==> config.mk <==
export PLATFORM = ihp-sg13g2
export DESIGN_NAME = hdmi_timing_gen
export DESIGN_NICKNAME = d
export VERILOG_FILES = /design/src/rtl/hdmi_tg_pkg.sv /design/src/rtl/tg_delay_line.sv /design/src/rtl/hdmi_timing_gen.sv
export SDC_FILE = /design/constraint.sdc
export NUM_CORES = 1
export LEC_CHECK = 0
export ABC_AREA = 1
export BUFFER_PORTS_ARGS = -buffer_cell sg13g2_buf_4
export CORE_UTILIZATION = 40
export DETAILED_ROUTE_END_ITERATION = 8
export PLACE_DENSITY = 0.66
export SKIP_LAST_GASP = 1
export SLEW_MARGIN = 20
export SYNTH_ARGS = -nofsm -noshare
export SYNTH_HDL_FRONTEND = slang
export SYNTH_SLANG_ARGS = --single-unit
==> constraint.sdc <==
create_clock -name clk -period 1.27 [get_ports clk]
set_input_delay 0.1905 -clock clk [delete_from_list [all_inputs] [get_ports clk]]
set_output_delay 0.1905 -clock clk [all_outputs]
set_load 0.005 [all_outputs]
==> src/rtl/hdmi_tg_pkg.sv <==
// Shared timing defaults, total derivation, sync polarity constants and helpers
// for the HDMI timing generator.
package hdmi_tg_pkg;

   localparam int CNT_W = 10;

   localparam int DEF_H_ACTIVE = 640;
   localparam int DEF_H_FP     = 16;
   localparam int DEF_H_SYNC   = 96;
   localparam int DEF_H_BP     = 48;
   localparam int DEF_V_ACTIVE = 480;
   localparam int DEF_V_FP     = 10;
   localparam int DEF_V_SYNC   = 2;
   localparam int DEF_V_BP     = 33;
   localparam int DEF_READ_LAT = 2;

   localparam int SYNC_POL_LOW  = 0;
   localparam int SYNC_POL_HIGH = 1;

   typedef enum logic {TG_IDLE, TG_RUN} tg_state_t;

   // Raw timing strobes carried together through the pixel delay line.
   typedef struct packed {
      logic de;
      logic hs;
      logic vs;
   } tg_sig_t;

   function automatic int tg_total(input int act, input int fp, input int sync, input int bp);
      return act + fp + sync + bp;
   endfunction

   localparam int DEF_H_TOTAL = tg_total(DEF_H_ACTIVE, DEF_H_FP, DEF_H_SYNC, DEF_H_BP);
   localparam int DEF_V_TOTAL = tg_total(DEF_V_ACTIVE, DEF_V_FP, DEF_V_SYNC, DEF_V_BP);

   function automatic logic [23:0] bar_color(input logic [2:0] idx);
      case (idx)
         3'd0:    bar_color = 24'hFFFFFF;
         3'd1:    bar_color = 24'hFFFF00;
         3'd2:    bar_color = 24'h00FFFF;
         3'd3:    bar_color = 24'h00FF00;
         3'd4:    bar_color = 24'hFF00FF;
         3'd5:    bar_color = 24'hFF0000;
         3'd6:    bar_color = 24'h0000FF;
         default: bar_color = 24'h000000;
      endcase
   endfunction

endpackage

==> src/rtl/tg_delay_line.sv <==
// Pixel-tick gated shift line: DEPTH stages of WIDTH bits, advancing only on en.
// DEPTH=0 is a straight wire.
module tg_delay_line #(
   parameter int WIDTH = 1,
   parameter int DEPTH = 2
) (
   input  logic             clk,
   input  logic             rstn,
   input  logic             en,
   input  logic             clr,
   input  logic [WIDTH-1:0] d,
   output logic [WIDTH-1:0] q
);

   generate
      if (DEPTH == 0) begin : g_thru
         logic unused_ctl;
         assign unused_ctl = ^{clk, rstn, en, clr};
         assign q = d;
      end else begin : g_shift
         logic [DEPTH-1:0][WIDTH-1:0] sr;

         always_ff @(posedge clk or negedge rstn) begin
            if (!rstn) begin
               sr <= '0;
            end else if (clr) begin
               sr <= '0;
            end else if (en) begin
               sr[0] <= d;
               for (int i = 1; i < DEPTH; i++) sr[i] <= sr[i-1];
            end
         end

         assign q = sr[DEPTH-1];
      end
   endgenerate

endmodule

==> src/rtl/hdmi_timing_gen.sv <==
// HDMI/DVI raster timing generator with pixel-tick delayed DE/sync.
// Define HDMI_TG_TESTPAT_EN to add the tp_data 8-bar colour pattern output.
module hdmi_timing_gen
   import hdmi_tg_pkg::*;
#(
   parameter int H_ACTIVE = DEF_H_ACTIVE,
   parameter int H_FP     = DEF_H_FP,
   parameter int H_SYNC   = DEF_H_SYNC,
   parameter int H_BP     = DEF_H_BP,
   parameter int V_ACTIVE = DEF_V_ACTIVE,
   parameter int V_FP     = DEF_V_FP,
   parameter int V_SYNC   = DEF_V_SYNC,
   parameter int V_BP     = DEF_V_BP,
   parameter int SYNC_POL = SYNC_POL_LOW,
   parameter int READ_LAT = DEF_READ_LAT
) (
   input  logic             clk,
   input  logic             rstn,
   input  logic             pix_en,
   input  logic             run,
`ifdef HDMI_TG_TESTPAT_EN
   output logic [23:0]      tp_data,
`endif
   output logic             HVsync,
   output logic             HMemRead,
   output logic             pVDE,
   output logic             hsync,
   output logic             vsync,
   output logic             frame_start,
   output logic [CNT_W-1:0] pix_cnt,
   output logic [CNT_W-1:0] line_cnt
);

   localparam int H_TOTAL = tg_total(H_ACTIVE, H_FP, H_SYNC, H_BP);
   localparam int V_TOTAL = tg_total(V_ACTIVE, V_FP, V_SYNC, V_BP);

   localparam logic [CNT_W-1:0] H_LAST = CNT_W'(H_TOTAL - 1);
   localparam logic [CNT_W-1:0] V_LAST = CNT_W'(V_TOTAL - 1);
   localparam logic [CNT_W-1:0] H_ACT  = CNT_W'(H_ACTIVE);
   localparam logic [CNT_W-1:0] V_ACT  = CNT_W'(V_ACTIVE);
   localparam logic [CNT_W-1:0] HS_BEG = CNT_W'(H_ACTIVE + H_FP);
   localparam logic [CNT_W-1:0] HS_END = CNT_W'(H_ACTIVE + H_FP + H_SYNC);
   localparam logic [CNT_W-1:0] VS_BEG = CNT_W'(V_ACTIVE + V_FP);
   localparam logic [CNT_W-1:0] VS_END = CNT_W'(V_ACTIVE + V_FP + V_SYNC);

   tg_state_t        state, state_nxt;
   logic [CNT_W-1:0] hcnt, vcnt, h_nxt, v_nxt;
   logic             fs_nxt, fs_q;
   logic             hv_nxt, hv_q;
   logic             live;
   tg_sig_t          raw_nxt, raw_q, dly;

   always_ff @(posedge clk or negedge rstn) begin
      if (!rstn) begin
         state <= TG_IDLE;
         hcnt  <= '0;
         vcnt  <= '0;
         fs_q  <= 1'b0;
         hv_q  <= 1'b0;
         raw_q <= '0;
      end else begin
         state <= state_nxt;
         hcnt  <= h_nxt;
         vcnt  <= v_nxt;
         fs_q  <= fs_nxt;
         hv_q  <= hv_nxt;
         raw_q <= raw_nxt;
      end
   end

   // The first tick after start only arms the raster at 0,0 and marks the frame.
   always_comb begin
      state_nxt = state;
      h_nxt     = hcnt;
      v_nxt     = vcnt;
      fs_nxt    = 1'b0;
      if (!run) begin
         state_nxt = TG_IDLE;
         h_nxt     = '0;
         v_nxt     = '0;
      end else if (pix_en) begin
         case (state)
            TG_IDLE: begin
               state_nxt = TG_RUN;
               h_nxt     = '0;
               v_nxt     = '0;
               fs_nxt    = 1'b1;
            end
            default: begin
               if (hcnt == H_LAST) begin
                  h_nxt = '0;
                  if (vcnt == V_LAST) begin
                     v_nxt  = '0;
                     fs_nxt = 1'b1;
                  end else begin
                     v_nxt = vcnt + CNT_W'(1);
                  end
               end else begin
                  h_nxt = hcnt + CNT_W'(1);
               end
            end
         endcase
      end
      live       = (state_nxt == TG_RUN);
      raw_nxt.de = live && (h_nxt < H_ACT) && (v_nxt < V_ACT);
      raw_nxt.hs = live && (h_nxt >= HS_BEG) && (h_nxt < HS_END);
      raw_nxt.vs = live && (v_nxt >= VS_BEG) && (v_nxt < VS_END);
      hv_nxt     = live && (v_nxt < V_ACT);
   end

   tg_delay_line #(.WIDTH($bits(tg_sig_t)), .DEPTH(READ_LAT)) u_sig_dly (
      .clk  (clk),
      .rstn (rstn),
      .en   (pix_en & run),
      .clr  (~run),
      .d    (raw_q),
      .q    (dly)
   );

   assign HMemRead    = raw_q.de;
   assign HVsync      = hv_q;
   assign frame_start = fs_q;
   assign pVDE        = dly.de;
   assign hsync       = (SYNC_POL != 0) ? dly.hs : ~dly.hs;
   assign vsync       = (SYNC_POL != 0) ? dly.vs : ~dly.vs;
   assign pix_cnt     = hcnt;
   assign line_cnt    = vcnt;

`ifdef HDMI_TG_TESTPAT_EN
   logic [2:0] bar_nxt, bar_q, bar_d;

   always_comb begin
      bar_nxt = '0;
      if (raw_nxt.de) bar_nxt = 3'((32'(h_nxt) * 32'd8) / 32'(H_ACTIVE));
   end

   always_ff @(posedge clk or negedge rstn) begin
      if (!rstn) bar_q <= '0;
      else       bar_q <= bar_nxt;
   end

   tg_delay_line #(.WIDTH(3), .DEPTH(READ_LAT)) u_bar_dly (
      .clk  (clk),
      .rstn (rstn),
      .en   (pix_en & run),
      .clr  (~run),
      .d    (bar_q),
      .q    (bar_d)
   );

   assign tp_data = dly.de ? bar_color(bar_d) : 24'h000000;
`endif

endmodule

==> results of run 1 <==
## stage by stage
| stage | power [µW] | instances |
|---|---|---|
| after floorplan | 1440 | 222 |
| after global placement | 1500 | 275 |
| after detailed placement | 1500 | 275 |
| after CTS | 1980 | 285 |
| after global routing | 2040 | 295 |
| final | 1970 | 295 |
## power groups by stage
stage | clock network (µW) | logic [µW] | registers (µW)
global route | 544 | 111 | 1390
global placement | 0 | 96.5 | 1400
detailed placement | 0 | 97.1 | 1400
finish | 483 | 96.1 | 1390
floorplan | 0 | 42.4 | 1400
CTS | 500 | 97.2 | 1380
## kinds of logic after synthesis
kind of cell | synth area share
AO/OA/AOI/OAI | 0.0673
flip-flops | 0.506
AND/OR/NAND/NOR | 0.345
XOR/XNOR | 0.00468
buffers and inverters | 0.0767
## timing repair
action,4_1_cts,5_1_grt
resized for setup,0,11
setup buffers,1,10
pin swaps,0,10
endpoints found under the setup margin,4,5
## critical path, cell delays in order (launching register included)
cell      delay, ps
dfrbpq_1        200
inv_4            40
nand2_2          60
nor2_2           70
nand3_1          90
buf_4           100
nor3_2          130
buf_1           130
nor2_2           50
nor3_2          160
nand2_2          70
nor3_2           80
## worst paths after layout
path | from | endpoint | slack, ps | cells past startpoint
setup / recovery | pix_cnt[7] | raw_q[0] | -30 | 11
hold reg to reg | raw_q[1] | u_sig_dly.g_shift.sr[1] | 280 | 2
hold / removal | rstn | line_cnt[0] | 160 | 1
max in group asynchronous | rstn | raw_q[1] | 730 | 3
setup reg to reg | pix_cnt[7] | raw_q[0] | -30 | 11
min in group clk | run | u_sig_dly.q[2] | 160 | 3
## placed cells by master, fill, tap and decap left out
cell	n
nor3_2	4
o21ai_1	11
nor2_2	7
nor2_1	27
a21oi_2	1
nor4_1	1
nand2_1	50
nor3_1	10
buf_1	34
inv_1	33
dfrbpq_1	29
inv_4	1
and2_1	2
nand2b_1	4
a21o_1	1
nor2b_1	2
xnor2_1	1
nand4_1	2
inv_2	2
a21oi_1	9
nand2_2	6
nor2b_2	2
nand3b_1	1
buf_4	39
buf_2	2
nand3_1	11
dfrbpq_2	3
## layout make-up
class	count	area share
Clock buffer	9	0.0332
Inverter	36	0.0521
Multi-Input combinational cell	152	0.336
Sequential cell	32	0.400
Timing Repair Buffer	66	0.178
## registers in the layout (all words and copies together) (netlist names)
signal / flops
frame_start: 1
state: 1
pix_cnt: 10
raw_q: 2
HVsync: 1
line_cnt: 10
u_sig_dly.q: 3
HMemRead: 1
u_sig_dly.g_shift.sr: 3
## per-layer routing
layer	vias up	wire, µm	track usage
Metal2	693	3080	0.136
Metal3	28	2850	0.100
Metal5	-	0	0
Metal1	870	-	-
Metal4	0	91	0.000917
==> metrics.yaml, run 1 <==
status: "complete, but fails checks"
violations: "setup timing"
clk_pin_slew_ps: 40
power.density_nw_per_um2: 500
first_pass_iters: 4
area_growth_pct: 26.9
seqPwrFrac: 0.705
setup_slack_ps: -26.8
antenna_found_initial: 0
multi_input_area_um2: 1320
critPathMaxFanout: 4
synth_area_leader_cell: "dfrbpq_1"
netlist_area_um2: 3100
dr_total_vias: 1591
yosysMostFrequentCell: "nand2_1"
fin_area_um2: 3930
hold_slack_ps: 162
yosysUniqueCellTypes: 25
grt_pass1_vias: 1672
setup_viol: 3
drv_fanout: 0
diodes: 0
fin_nets: 301
totalWireLength_um: 6020
hold_violations: 0
cts_hold_buf: 0
synthTopCellsByArea: "dfrbpq_1, nand2_1, nor2_1"
max_cap_violations: 0
portBuffers: 29
clockBufferDepth: 2
vias_per_cell: 5.39
min_path_type: "input pin to asynchronous set/reset pin"
synth_nets: 226
vdd_drop_max_uv: 7200
ys_ff_latch: 32
fin_util: 0.541
grt_overflow: 0
period_needed_ps: 1300
cts_made_buffers: 9
p_int_uw: 1680
place_area_um2: 3680
synth_commonest_cells: "nand2_1, inv_1, dfrbpq_1, nor2_1"
regArea_um2: 1570
synth_top_cell_area_share: 0.506
die_area_um2: 15100
cts_tree: "built"
crit_required_ps: 1370
cts_max_level: 3
root_buffer: "buf_4"
max_slew.worst_pin.slew_ps: 238
drv_slew: 0
swShare: 0.147
place_ws_ps: -13.6
p_leak_uw: 0.221
power_frac_comb: 0.049
remaining_drc_errors: 0
slew_headroom: 0.905
die_h_um: 123
switching_power_uw: 288
grt_max_degree: 9
pin_count: 30
gr-usage-all-layers: 0.0584
drt-initial-drc-count: 101
final.setup.tns_ps: -72.0
cp_data_arrival_time_ps: 1390
grt_pass1_wl_um: 9810
ant_nets: 0
wire_per_inst_um: 20.4
crit_type: "flop to flop"
initial_core_util: 0.427
grt_setup_unrepaired: "true"
finalClockSkew_ps: 3.48
cts_sinks: 32
synth_cells: 222
max_freq_mhz: 771
nWellTaps: 0
synth_ff_type: "dfrbpq_1"
row_count: 22
end_kind: "flop"
n_fill_cell: 453
fp.dieW_um: 123
critPathLaunchType: "flop"
place_congestion: 0.489
yosysWarnings: 1
fin_crit_sh: 1.02
dp_hpwl_um: 4690
synth-seq-area-share: 0.506
coreArea_um2: 7260
clk_latency_ps: 220
syn-mean-instance-area_um2: 14.0
p_clk_frac: 0.246
drive_gt1_frac: 0.227
No activity file was read; power rests on OpenSTA's default activity.
==> run 2: changes to the inputs <==
- CELL_PAD_IN_SITES_DETAIL_PLACEMENT: not set -> 0
- CELL_PAD_IN_SITES_GLOBAL_PLACEMENT: not set -> 1
- CORE_UTILIZATION: 40 -> 35
- CTS_BUF_LIST: not set -> sg13g2_buf_16
- PLACE_DENSITY: 0.66 -> 0.72
==> run 2 against run 1 <==
The run now ends clean. Clock-buffer cell count unchanged. Highest routed layer unchanged. Core utilization decreased by 3.9 points. Cell count increased by 0.34%. Critical endpoint is now HMemRead. Critical path type unchanged. Clock skew about the same. Fmax increased by 10%. Total power increased by 46%. Critical path depth unchanged. Wire length increased by 2.0%.
==> metrics.yaml, run 2 (same netlist as run 1, synthesis figures left out) <==
status: "complete, no violations"
multi_input_area_um2: 1360  # +2.5%
use_metal2: 0.125  # -0.0116
cp_data_arrival_time_ps: 1210  # -180 ps
finalClockSkew_ps: 3.09  # -0.385 ps
regArea_um2: 1570  # -0.23%
power.density_nw_per_um2: 671  # +34%
cts_made_buffers: 9  # unchanged
max_slew.worst_pin.slew_ps: 217  # -20.4 ps
wire_per_inst_um: 20.8  # +1.7%
cts_tree: "built"
diodes: 0  # unchanged
initial_core_util: 0.365  # -0.0616
drive_gt1_frac: 0.260  # +0.0330
setup_viol: 0  # -3
period_needed_ps: 1180  # -119 ps
first_pass_iters: 4  # unchanged
coreArea_um2: 8490  # +17%
dr_total_vias: 1580  # -0.69%
cts_max_level: 3  # unchanged
use_metal4: 0  # -0.000917
hold_slack_ps: 238  # +76.4 ps
area_growth_pct: 37.7
drv_slew: 0  # unchanged
grt_max_degree: 9  # unchanged
nWellTaps: 0  # unchanged
clk_pin_slew_ps: 20  # -20 ps
grt-busiest-layer: "Metal2"
root_buffer: "buf_16"
n_fill_cell: 514  # +13%
end_kind: "flop"
drt-initial-drc-count: 93  # -7.9%
remaining_drc_errors: 0  # unchanged
crit_type: "flop to flop"
ant_nets: 0  # unchanged
p_leak_uw: 0.290  # +31%
grt_pass1_vias: 1640  # -1.9%
die_area_um2: 16700  # +10%
place_congestion: 0.471  # -3.6%
max_freq_mhz: 849  # +10%
totalWireLength_um: 6150  # +2.0%
vdd_drop_max_uv: 8460  # +18%
clk_latency_ps: 160  # -60 ps
cts_sinks: 32  # unchanged
critPathMaxFanout: 4  # unchanged
fin_nets: 302  # +0.33%
setup_slack_ps: 92.0  # +119 ps
critPathLaunchType: "flop"
place_ws_ps: 32.7  # +46.3 ps
crit_required_ps: 1310  # -60 ps
max_cap_violations: 0  # unchanged
gr-usage-all-layers: 0.0536  # -0.00472
layout_commonest_cell: "nand2_1"
clockBufferDepth: 2  # unchanged
fin_util: 0.503  # -0.0386
row_count: 24  # +9.1%
hold_violations: 0  # unchanged
grt_overflow: 0  # unchanged
dp_hpwl_um: 4970  # +5.9%
final_cell_mix: "nand2_1, buf_1, dfrbpq_1, inv_1, buf_4"
pin_count: 30  # unchanged
min_path_type: "input pin to asynchronous set/reset pin"
die_h_um: 129  # +4.9%
vias_per_cell: 5.34  # -1.0%
antenna_found_initial: 0  # unchanged
portBuffers: 29  # unchanged
fp.dieW_um: 129  # +4.9%
cts_hold_buf: 0  # unchanged
grt_pass1_wl_um: 9540  # -2.8%
slew_headroom: 0.913  # +0.00815
globalRoutemetal3Util: 0.0932  # -0.00723
drv_fanout: 0  # unchanged
fin_crit_sh: 0.928  # -0.0935
## run 2: critical path, stage by stage, from the launching register on
cell,delay (ps)
dfrbpq_1,190
nand2_2,70
nor2_2,80
nand3_1,90
buf_4,100
nor3_2,150
nand2_2,80
nand2_2,50
nor3_2,40
inv_1,40
nand3_1,110
nor2b_2,60
## run 2: final timing paths
path	depth (start not counted)	to	slack (ps)	start
max	11	HMemRead	90	pix_cnt[1]
max in group asynchronous	2	pix_cnt[7]	750	rstn
min	1	pix_cnt[3]	240	rstn
max reg2reg	11	HMemRead	90	pix_cnt[1]
min reg2reg	2	u_sig_dly.g_shift.sr[1]	280	raw_q[1]
min in group clk	3	pix_cnt[9]	240	run
## run 2: final cells by class
cell class                 instances  area share
inverter                          36      0.0489
clock buffer                       9      0.0957
timing repair buffer              67       0.170
multi-input combinational        152       0.318
sequential                        32       0.368
## run 2: per-stage QoR
step	TNS, ps	instances	area, µm²	power, µW
global placement	0	281	3740	1500
CTS	0	290	4140	2880
global route	-81.4	296	4270	2930
detailed placement	0	281	3740	1500
finish	0	296	4270	2860
floorplan	0	222	3100	1440
## run 2: report_power, final
part	internal, µW	switching (µW)
Clock	1030	344
Combinational	39.2	62.3
Sequential	1380	5.72
## run 2: routing by layer
layer	share of wire	routed length (µm)	up-vias
Metal3	0.48	2960	22
Metal2	0.50	3080	685
Metal1	-	-	873
Metal4	0.017	107	0
Metal5	0	0	-
## run 2: what timing repair did
action,in CTS,in global routing
setup buffers,0,6
gates resized for setup,0,22
setup endpoints to repair,0,6
